[src/rtl/s2_sequencer.sv]
// Convolution stage-2 sequencer: loads the 8x8x3 tensor from the stage-1 BRAM,
// then steps the datapath through 4 filters x 6x6 output positions.
module s2_sequencer #(
  parameter int IN_DIM  = 8,
  parameter int N_CHA   = 3,
  parameter int N_FILT  = 4,
  parameter int OUT_DIM = 6
) (
  input  logic       clk,
  input  logic       reset,
  input  logic       start,
  input  logic       out_ready,
  output logic       busy,
  output logic       done,
  output logic       enable_read,
  output logic [7:0] read_addr,
  output logic       load_we,
  output logic [2:0] row_addr,
  output logic [2:0] col_addr,
  output logic [1:0] cha_addr,
  output logic [1:0] filter_sel,
  output logic [2:0] out_row,
  output logic [2:0] out_col,
  output logic       out_valid,
  output logic [7:0] out_addr
);

  typedef enum logic [2:0] {S_IDLE, S_LOAD, S_DRAIN, S_PROC, S_DONE} state_t;

  localparam logic [7:0] LAST_RD  = 8'(IN_DIM * IN_DIM * N_CHA - 1);
  localparam logic [7:0] LAST_OUT = 8'(N_FILT * OUT_DIM * OUT_DIM - 1);
  localparam logic [2:0] LAST_POS = 3'(OUT_DIM - 1);

  state_t     state_q, state_d;
  logic       busy_q, busy_d;
  logic       done_q, done_d;
  logic       enable_read_q, enable_read_d;
  logic [7:0] rd_q, rd_d;
  logic       load_we_q, load_we_d;
  logic [2:0] row_addr_q, row_addr_d;
  logic [2:0] col_addr_q, col_addr_d;
  logic [1:0] cha_addr_q, cha_addr_d;
  logic [1:0] filter_q, filter_d;
  logic [2:0] out_row_q, out_row_d;
  logic [2:0] out_col_q, out_col_d;
  logic       out_valid_q, out_valid_d;
  logic [7:0] out_addr_q, out_addr_d;

  always_comb begin
    state_d       = state_q;
    busy_d        = busy_q;
    done_d        = 1'b0;
    enable_read_d = enable_read_q;
    rd_d          = rd_q;
    filter_d      = filter_q;
    out_row_d     = out_row_q;
    out_col_d     = out_col_q;
    out_valid_d   = out_valid_q;
    out_addr_d    = out_addr_q;

    // Write coordinates are the issued read address delayed by the BRAM latency.
    load_we_d  = (state_q == S_LOAD);
    cha_addr_d = load_we_d ? rd_q[7:6] : '0;
    row_addr_d = load_we_d ? rd_q[5:3] : '0;
    col_addr_d = load_we_d ? rd_q[2:0] : '0;

    case (state_q)
      S_IDLE: begin
        if (start) begin
          state_d       = S_LOAD;
          busy_d        = 1'b1;
          enable_read_d = 1'b1;
          rd_d          = '0;
        end
      end
      S_LOAD: begin
        if (rd_q == LAST_RD) begin
          state_d       = S_DRAIN;
          enable_read_d = 1'b0;
          rd_d          = '0;
        end else begin
          rd_d = rd_q + 8'd1;
        end
      end
      S_DRAIN: begin
        state_d     = S_PROC;
        out_valid_d = 1'b1;
        filter_d    = '0;
        out_row_d   = '0;
        out_col_d   = '0;
        out_addr_d  = '0;
      end
      S_PROC: begin
        if (out_ready) begin
          if (out_addr_q == LAST_OUT) begin
            state_d     = S_DONE;
            busy_d      = 1'b0;
            done_d      = 1'b1;
            out_valid_d = 1'b0;
            filter_d    = '0;
            out_row_d   = '0;
            out_col_d   = '0;
            out_addr_d  = '0;
          end else begin
            out_addr_d = out_addr_q + 8'd1;
            if (out_col_q == LAST_POS) begin
              out_col_d = '0;
              if (out_row_q == LAST_POS) begin
                out_row_d = '0;
                filter_d  = filter_q + 2'd1;
              end else begin
                out_row_d = out_row_q + 3'd1;
              end
            end else begin
              out_col_d = out_col_q + 3'd1;
            end
          end
        end
      end
      S_DONE: begin
        state_d = S_IDLE;
      end
      default: begin
        state_d = S_IDLE;
      end
    endcase
  end

  always_ff @(posedge clk) begin
    if (reset) begin
      state_q       <= S_IDLE;
      busy_q        <= 1'b0;
      done_q        <= 1'b0;
      enable_read_q <= 1'b0;
      rd_q          <= '0;
      load_we_q     <= 1'b0;
      row_addr_q    <= '0;
      col_addr_q    <= '0;
      cha_addr_q    <= '0;
      filter_q      <= '0;
      out_row_q     <= '0;
      out_col_q     <= '0;
      out_valid_q   <= 1'b0;
      out_addr_q    <= '0;
    end else begin
      state_q       <= state_d;
      busy_q        <= busy_d;
      done_q        <= done_d;
      enable_read_q <= enable_read_d;
      rd_q          <= rd_d;
      load_we_q     <= load_we_d;
      row_addr_q    <= row_addr_d;
      col_addr_q    <= col_addr_d;
      cha_addr_q    <= cha_addr_d;
      filter_q      <= filter_d;
      out_row_q     <= out_row_d;
      out_col_q     <= out_col_d;
      out_valid_q   <= out_valid_d;
      out_addr_q    <= out_addr_d;
    end
  end

  assign busy        = busy_q;
  assign done        = done_q;
  assign enable_read = enable_read_q;
  assign read_addr   = rd_q;
  assign load_we     = load_we_q;
  assign row_addr    = row_addr_q;
  assign col_addr    = col_addr_q;
  assign cha_addr    = cha_addr_q;
  assign filter_sel  = filter_q;
  assign out_row     = out_row_q;
  assign out_col     = out_col_q;
  assign out_valid   = out_valid_q;
  assign out_addr    = out_addr_q;

endmodule

[config.mk]
export PLATFORM = asap7
export DESIGN_NAME = s2_sequencer
export DESIGN_NICKNAME = d
export VERILOG_FILES = /design/src/rtl/s2_sequencer.sv
export SDC_FILE = /design/constraint.sdc
export NUM_CORES = 1
export LEC_CHECK = 0
export CAP_MARGIN = 20
export CELL_PAD_IN_SITES_DETAIL_PLACEMENT = 2
export CELL_PAD_IN_SITES_GLOBAL_PLACEMENT = 2
export CORE_ASPECT_RATIO = 1.1
export CORE_UTILIZATION = 39
export CORNER = BC
export CTS_CLUSTER_SIZE = 40
export DETAILED_ROUTE_END_ITERATION = 12
export DONT_BUFFER_PORTS = 1
export GPL_ROUTABILITY_DRIVEN = 0
export PLACE_DENSITY_LB_ADDON = 0.1
export SLEW_MARGIN = 20
export SYNTH_ARGS = -nofsm -noshare
export SYNTH_HDL_FRONTEND = slang
export SYNTH_SLANG_ARGS = --single-unit
[constraint.sdc]
# times in ps, capacitances in fF
create_clock -name clk -period 270 [get_ports clk]
set_clock_uncertainty 10 [all_clocks]
set_input_delay 81 -clock clk [delete_from_list [all_inputs] [get_ports clk]]
set_output_delay 81 -clock clk [all_outputs]
set_load 10 [all_outputs]
Word-level counts from Yosys, hierarchy flattened
Index checks and enable logic that the tools add are counted.
W data, S select, Z words.

cells by class
  $add $sub $neg = 5
  equal/unequal tests = 13
  muxes and demuxes = 33
  bitwise operators = 3
  reductions and logical operators = 14

operators by type and width
  cell                   count
  $mux W3                11
  $mux W8                4
  $pmux W8 S2            2
  $add A8 B1 Y8 const B  2
  $eq A8 B8 Y1 const B   2
  $pmux W3 S2            2
  $pmux W3 S4            1
  $reduce_and A4 Y1      3
  $reduce_and A3 Y1      3
  $mux W2                4
  $add A3 B1 Y3 const B  2
  $eq A3 B2 Y1 const B   2
  $eq A3 B3 Y1 const B   2
  $ne A2 B2 Y1 const B   3
  $ne A3 B3 Y1 const B   2
  $pmux W1 S2            3
  $reduce_bool A2 Y1     3
  $mux W1                5
  $pmux W2 S2            1
  $reduce_and A2 Y1      2
  $eq A3 B1 Y1 const B   1
  $logic_not A3 Y1       1
  $not A1 Y1             3
  $reduce_or A3 Y1       1
  3 further kinds        3

word-level totals
  register bits after elaboration = 40
  output and inout bits = 37

Depth between registers and ports, before layout
Gate-level depths: netlist (run 1).

  word-level depth = 6
  depth in mapped cells = 7
  mapped depth without buffers = 5

Least setup slack after synthesis (run 1)
No wires, ideal clock.

  path type = reg-to-reg
  start = reg out_addr_q[4], in the netlist out_addr[4]
  end = reg state_q[1]
  arrival = 208.2 ps
  data required time = 250.4 ps
  slack = 42.3 ps
  cell stages (with the launch flop) = 7
  path buffers = 1
  clock period less this slack = 227.7 ps
  cells stage by stage = DFFHQNx1 > INVx1 > OR5x1 > BUFx6f > AO222x2 > AO21x1 > AO32x1

between the ends
  longest elaborated chain between the ends = 3

ends and longest elaborated chain
  element                      RTL line  RTL
  start: declaration           47        logic [7:0] out_addr_q, out_addr_d;
  start signal: assignment     159       out_addr_q <= out_addr_d;
  $eq A8 B8 Y1                 95        if (out_addr_q == LAST_OUT) begin
  $ne A2 B2 Y1 (no line)       n/a
  $reduce_and A4 Y1 (no line)  n/a
  end signal: assignment       146       state_q <= state_d;
  end: declaration             34        state_t state_q, state_d;

No other way between the ends.
A chain may end at the register's enable or synchronous reset.

Final worst setup path (run 1)
  start = reg rd_q[0], in the netlist read_addr[0]
  end = out read_addr[0]

RTL lines
  element                   RTL line  RTL
  start: declaration        38        logic [7:0] rd_q, rd_d;
  start signal: assignment  150       rd_q <= rd_d;
  end: declaration          16        output logic [7:0] read_addr,

No word-level cell between the ends.

==> summary.md, run 1 <==
| Metric | Value |
|---|---|
| Layout Area Growth over Synthesis | 8.75% |
| Full die area | 107 sq um |
| Slowest-stage cell, CP | DFFHQNx1 |
| Setup slack at placement | 37.2 ps |
| CTS root buffer | BUFx2 |
| Grt ovf | 0 |
| Clock-pin transition on the worst setup and hold timing paths | 29 ps |
| Post-CTS Setup Repair Bufs | 0 |
| CP bufs+invs | 1 |
| Sequential-to-total area share from yosys stat | 0.429 |
| DR iter-0 viols | 26 |
| Warnings from Yosys | 1 |
| Port bufs | 0 |
| # diodes | 0 |
| FF+latch count, synth | 40 |
| Fin crit share | 0.857 |
| Final Slew Violations | 0 |
| Non-filler instance count after layout | 283 |
| Fmax | 4320 MHz |
| Post-placement cell count | 275 |
| CTS Buffer Depth | 2 |
| GRT M2 Usage | 0.114 |
| First-pass GRT wire length | 865 um |
| Leakage | 0.0169 uW |
| Post-route ant nets | 0 |
| CP top delay family | flip-flops |
| Cell-by-cell listing of the critical path | INVx1 |
| Least-Margin Pin Slew | 85.2 ps |
| Tot Pwr | 466 uW |
| Max_cap viols | 0 |
| Most common cell after layout, fill and taps aside | INVx1 |
| Slew margin rel. | 0.734 |
| Worst-case vdd ir drop | 2.89 mV |
| DRT Pass-1 Iters | 2 |
| CP peak stage delay | 55 ps |
| Setup WS post-layout | 38.7 ps |
| Post-CTS sizing | 0 |
| Utilization after layout | 0.434 |
| Post-Syn Area | 27.2 sq um |
| Worst-path fanout max | 6 |
| Cells after synthesis | 214 |
| Via count | 1,746 |
| Largest net degree at the start of global routing | 13 |
| Post-detail-place hpwl | 434 um |
| DRC | 0 |
| CP arrival | 140 ps |
| TNS Setup | 0 ps |
| Net Count, Synth | 218 |
| Hold buffers post-CTS | 0 |
| GRT Max-Usage Layer | M3 |
| Share of cells above drive strength 1 | 0.224 |
| WL final | 539 um |
| Power per cell area | 15,800 nW/um^2 |
| Tmin final | 231 ps |
| Final Hold Fails | 0 |
| Initial core utilization | 0.399 |
| Endpoints failing setup | 0 |
| Row count | 32 |
| Core Box Area | 68.1 sq um |
| TritonCTS clock tree | done |
| Drt via density | 6.17 |
| Nets@finish | 222 |
| GRT Total Usage | 0.0642 |
| Vias in the first global route | 1,872 |
| H-tree depth | 2 |
| Chip height | 10.8 um |
| GR Util M3 | 0.142 |
| Worst hold path class | in2reg |
| Die Width | 9.96 um |
| DR WL/cell | 1.90 um |
| M4 usage | 0.0332 |
| Crit end category | output pin |
| Syn_area_per_cell | 0.127 sq um |
| Clock sink total | 40 |
| Cts bufs inserted | 5 |
| Distinct cells, synth | 33 |
| Startpoint types | flip-flop |
| Commonest cells after routing, fill and taps aside | 44 x INVx1, 40 x DFFHQNx1, 16 x NOR2x1, 16 x AND3x1 |
| RSZ-0062 raised after global routing | no |
| # IOs | 41 |
| Critical path type | reg2out |
| Layout fillers | 416 |
| Clock Latency Late Sink | 40 ps |
| Status | finished clean |
| CP required | 179 ps |
[flip-flops by register name, summed over array words and instances, names as in the netlist]
signal	flops
busy	1
cha_addr	2
col_addr	3
done	1
enable_read	1
filter_sel	2
load_we	1
out_addr	8
out_col	3
out_row	3
out_valid	1
read_addr	8
row_addr	3
state_q	3
[path summary, 6_finish.rpt]
kind,to,startpoint,cells after the start,slack (ps)
worst max-delay path,read_addr[0],read_addr[0],1,39
worst min-delay path,out_col[2],reset,1,22
worst max register to register,state_q[1],out_addr[0],5,39
worst min register to register,cha_addr[1],read_addr[7],1,31
[metal layers]
layer  share of wire  wire length, um
M2              0.36              195
M3              0.50              272
M4             0.085               46
M5             0.046               25
M6                 0                0
M7                 0                0
[cell usage after synthesis (all sizes together)]
cell type / number / area [sq um]
AND4: 3 / 0.306
BUF: 11 / 0.933
OA211: 3 / 0.350
NOR2: 16 / 1.40
DFFHQN: 40 / 11.7
AO32: 1 / 0.117
OR2: 1 / 0.0875
AO22: 1 / 0.131
NOR3: 1 / 0.160
OR3: 8 / 0.700
AND5: 3 / 0.350
OA22: 2 / 0.292
AO21: 10 / 0.875
AOI221: 1 / 0.204
AO222: 1 / 0.175
AND2: 10 / 0.875
OR5: 3 / 0.350
XNOR2: 7 / 1.12
AOI211: 1 / 0.175
AO33: 2 / 0.292
AND3: 16 / 1.40
AO31: 2 / 0.467
OR4: 8 / 0.831
OAI21: 5 / 0.583
AOI21: 2 / 0.233
NAND2: 7 / 0.612
OA21: 4 / 0.408
INV: 44 / 1.92
NAND3: 1 / 0.160
[power breakdown]
group | internal (uW) | total (uW) | switching (uW)
registers | 235 | 241 | 6.61
clock network | 56.9 | 132 | 75.5
logic | 29.6 | 92.3 | 62.7
total | 321 | 466 | 145
[cells by family (layout without fill, tap and decap cells)]
| family | count (synthesis) | in the layout | share of synthesized area |
|---|---|---|---|
| AOI/OAI and AO/OA | 35 | 35 | 0.158 |
| and+or+nand+nor | 77 | 77 | 0.266 |
| DFF | 40 | 40 | 0.429 |
| xor gates and xnor gates | 7 | 7 | 0.0413 |
| buffers and inverters | 55 | 60 | 0.105 |
[through the flow]
stage               hold slack (ps)  area (sq um)
floorplan                      27.7          27.2
global placement               30.1          28.8
detailed placement             30.7          28.8
CTS                            20.9          29.6
global route                   19.5          29.6
finish                         21.8          29.6
[cell type report]
class	instances	area, sq um	share of cell area
inverter	44	1.92	0.0651
clock inverter	1	0.0729	0.00247
sequential	40	11.7	0.395
multi-input combinational	119	12.7	0.428
timing repair buffer	8	0.700	0.0237
clock buffer	7	0.671	0.0227
tap	64	1.87	0.0631
No activity file was read; power rests on OpenSTA's default activity.
==> run 2: changes to the inputs <==
Settings changed: ABC_AREA from default to 1.
==> summary.md, run 2 <==
| Metric | Value |
|---|---|
| Hold path depth | 1 |
| Cell with the most instances after synthesis | INVx1 |
| Tot Pwr | 514 uW |
| RSZ-0062 raised after global routing | no |
| Top post-synthesis cells by area | DFFHQNx1 39%, NAND2x1 8.5%, INVx1 7.3%, AND3x1 5.9%, NOR2x1 5.9% |
| Hold Path End | state_q[1] |
| CP arrival | 138 ps |
| Fin area | 32.9 sq um |
| Commonest cells after routing, fill and taps aside | 50 x INVx1, 40 x DFFHQNx1, 29 x NAND2x1 |
| Clock-pin transition on the worst setup and hold timing paths | 29 ps |
| First-pass GRT wire length | 888 um |
| TNS Setup | 0 ps |
| M4 WL | 33 um |
| Worst-path fanout max | 5 |
| Sequential-to-total area share from yosys stat | 0.391 |
| Critical path type | reg2out |
| Post-synth top cells | 50 x INVx1, 40 x DFFHQNx1, 29 x NAND2x1 |
| Hold buffers post-CTS | 0 |
| Post-Syn Area | 29.8 sq um |
| Die Width | 10.3 um |
| Warnings from Yosys | 1 |
| Full die area | 115 sq um |
| DRT Pass-1 Iters | 2 |
| Cts bufs inserted | 5 |
| Reg2reg path depth | 6 |
| CTS Buffer Depth | 2 |
| Power per cell area | 15,600 nW/um^2 |
| RR Startpoint | out_addr[6] |
| Row count | 33 |
| DRC | 0 |
| Top_reg_cell synth | DFFHQNx1 |
| CP bufs+invs | 1 |
| Setup slack at placement | 53.5 ps |
| Fin crit share | 0.850 |
| Max_cap viols | 0 |
| Slowest-stage cell, CP | INVx1 |
| # diodes | 0 |
| Startpoint types | flip-flop |
| Clock Latency Late Sink | 40 ps |
| Setup WS post-layout | 40.6 ps |
| Wl on M2 | 203 um |
| Fmax | 4360 MHz |
| Leakage | 0.0190 uW |
| TritonCTS clock tree | done |
| CP top delay family | buffers and inverters |
| Nets@finish | 257 |
| Post-CTS Setup Repair Bufs | 0 |
| Status | finished clean |
| Worst-case vdd ir drop | 3.04 mV |
| Share of cells above drive strength 1 | 0.181 |
| Vias in the first global route | 1,952 |
| Net Count, Synth | 250 |
| Placed Area | 31.8 sq um |
| # IOs | 41 |
| Largest net degree at the start of global routing | 14 |
| DR WL/cell | 1.69 um |
| Final Hold Fails | 0 |
| CP peak stage delay | 50 ps |
| Hold_sp | reset |
| Chip height | 11.2 um |
| Least-Margin Pin Slew | 96.8 ps |
| Cell-by-cell listing of the critical path | INVx1 |
| Worst R2R End | out_col[1] |
| Cells after synthesis | 246 |
| Layout Area Growth over Synthesis | 10.2% |
| Final Slew Violations | 0 |
| Core Box Area | 73.6 sq um |
| Post-route ant nets | 0 |
| Clock sink total | 40 |
| Synth async-reset ratio | 0 |
| Post-detail-place hpwl | 446 um |
| Tmin final | 229 ps |
| CTS root buffer | BUFx2 |
| GRT Total Usage | 0.0603 |
| CP required | 179 ps |
| Worst hold path class | in2reg |
| FF+latch count, synth | 40 |
| Initial core utilization | 0.405 |
| Endpoints failing setup | 0 |
| Slew margin rel. | 0.698 |
| Drt via density | 5.73 |
| Grt ovf | 0 |
| Post-synth top area cell | DFFHQNx1 |
| Crit end category | output pin |
| H-tree depth | 2 |
| Reg2Reg Setup Slack | 61 ps |
| Utilization after layout | 0.447 |
| WL final | 541 um |
| Wire length on M3 | 276 um |
| Most common cell after layout, fill and taps aside | INVx1 |
| Syn_area_per_cell | 0.121 sq um |
| Via count | 1,833 |
| Distinct cells, synth | 29 |
| Top-area cell type share of the netlist area | 0.391 |
| DR iter-0 viols | 20 |
| Post-CTS sizing | 0 |
| Port bufs | 0 |
run 2: cell count changes in the layout (fill, tap and decap cells not counted), sizes merged, moves of 3 or more:
cell   previous run  this run
BUF              15        11
OR5               3         0
AOI21             2        13
OAI21             5         9
NAND3             1         7
OR4               8         1
OR3               8         0
AND5              3         0
XNOR2             7         1
AND3             16        20
INV              45        59
NOR2             16        24
NAND2             7        30
run 2: through the flow:
stage / hold slack [ps] / cells
final: 22.2 / 320
after global routing: 19.1 / 320
after CTS: 21.0 / 320
after detailed placement: 24.9 / 312
after global placement: 24.4 / 312
after floorplan: 23.4 / 246
run 2: logic make-up (layout without fill, tap and decap cells):
| group | Yosys count | count (layout) | share of synthesized area |
|---|---|---|---|
| flops | 40 | 40 | 0.391 |
| compound gates | 45 | 45 | 0.172 |
| buf+inv | 62 | 70 | 0.104 |
| simple gates | 97 | 97 | 0.323 |
| xor+xnor | 2 | 2 | 0.0108 |
run 2: per-layer routing:
metal / GRT usage / share of wire / vias to the layer above
M1: - / - / 775
M2: 0.109 / 0.38 / 967
M3: 0.135 / 0.51 / 59
M4: 0.0251 / 0.061 / 32
M5: 0.0228 / 0.052 / 0
M6: 0 / 0 / 0
M7: 0 / 0 / -
run 2: how the worst max path moves through the flow:
| stage | from | to | slack [ps] | depth (start not counted) |
|---|---|---|---|---|
| floorplan | read_addr[2] | read_addr[6] | 70 | 7 |
| global placement | out_ready | out_addr[5] | 56 | 6 |
| detailed placement | out_ready | out_addr[6] | 54 | 6 |
| CTS | out_addr[4] | out_addr[4] | 39 | 1 |
| global route | out_addr[5] | out_addr[5] | 35 | 1 |
| finish | out_addr[4] | out_addr[4] | 41 | 1 |
run 2: power breakdown:
group	leakage, uW	internal [uW]	switching [uW]
clock	0.000951	102	79.8
combinational	0.0115	22.3	69.6
sequential	0.00658	234	6.55
total	0.0190	358	156
run 2: area by class of cell:
| cell class | instances | area [sq um] |
|---|---|---|
| multi-input combinational | 144 | 15.1 |
| sequential | 40 | 11.7 |
| inverter | 58 | 2.77 |
| timing repair buffer | 4 | 0.350 |
| clock buffer | 7 | 1.04 |
| clock inverter | 1 | 0.0729 |
| fill | 502 | 40.7 |
| tap | 66 | 1.92 |
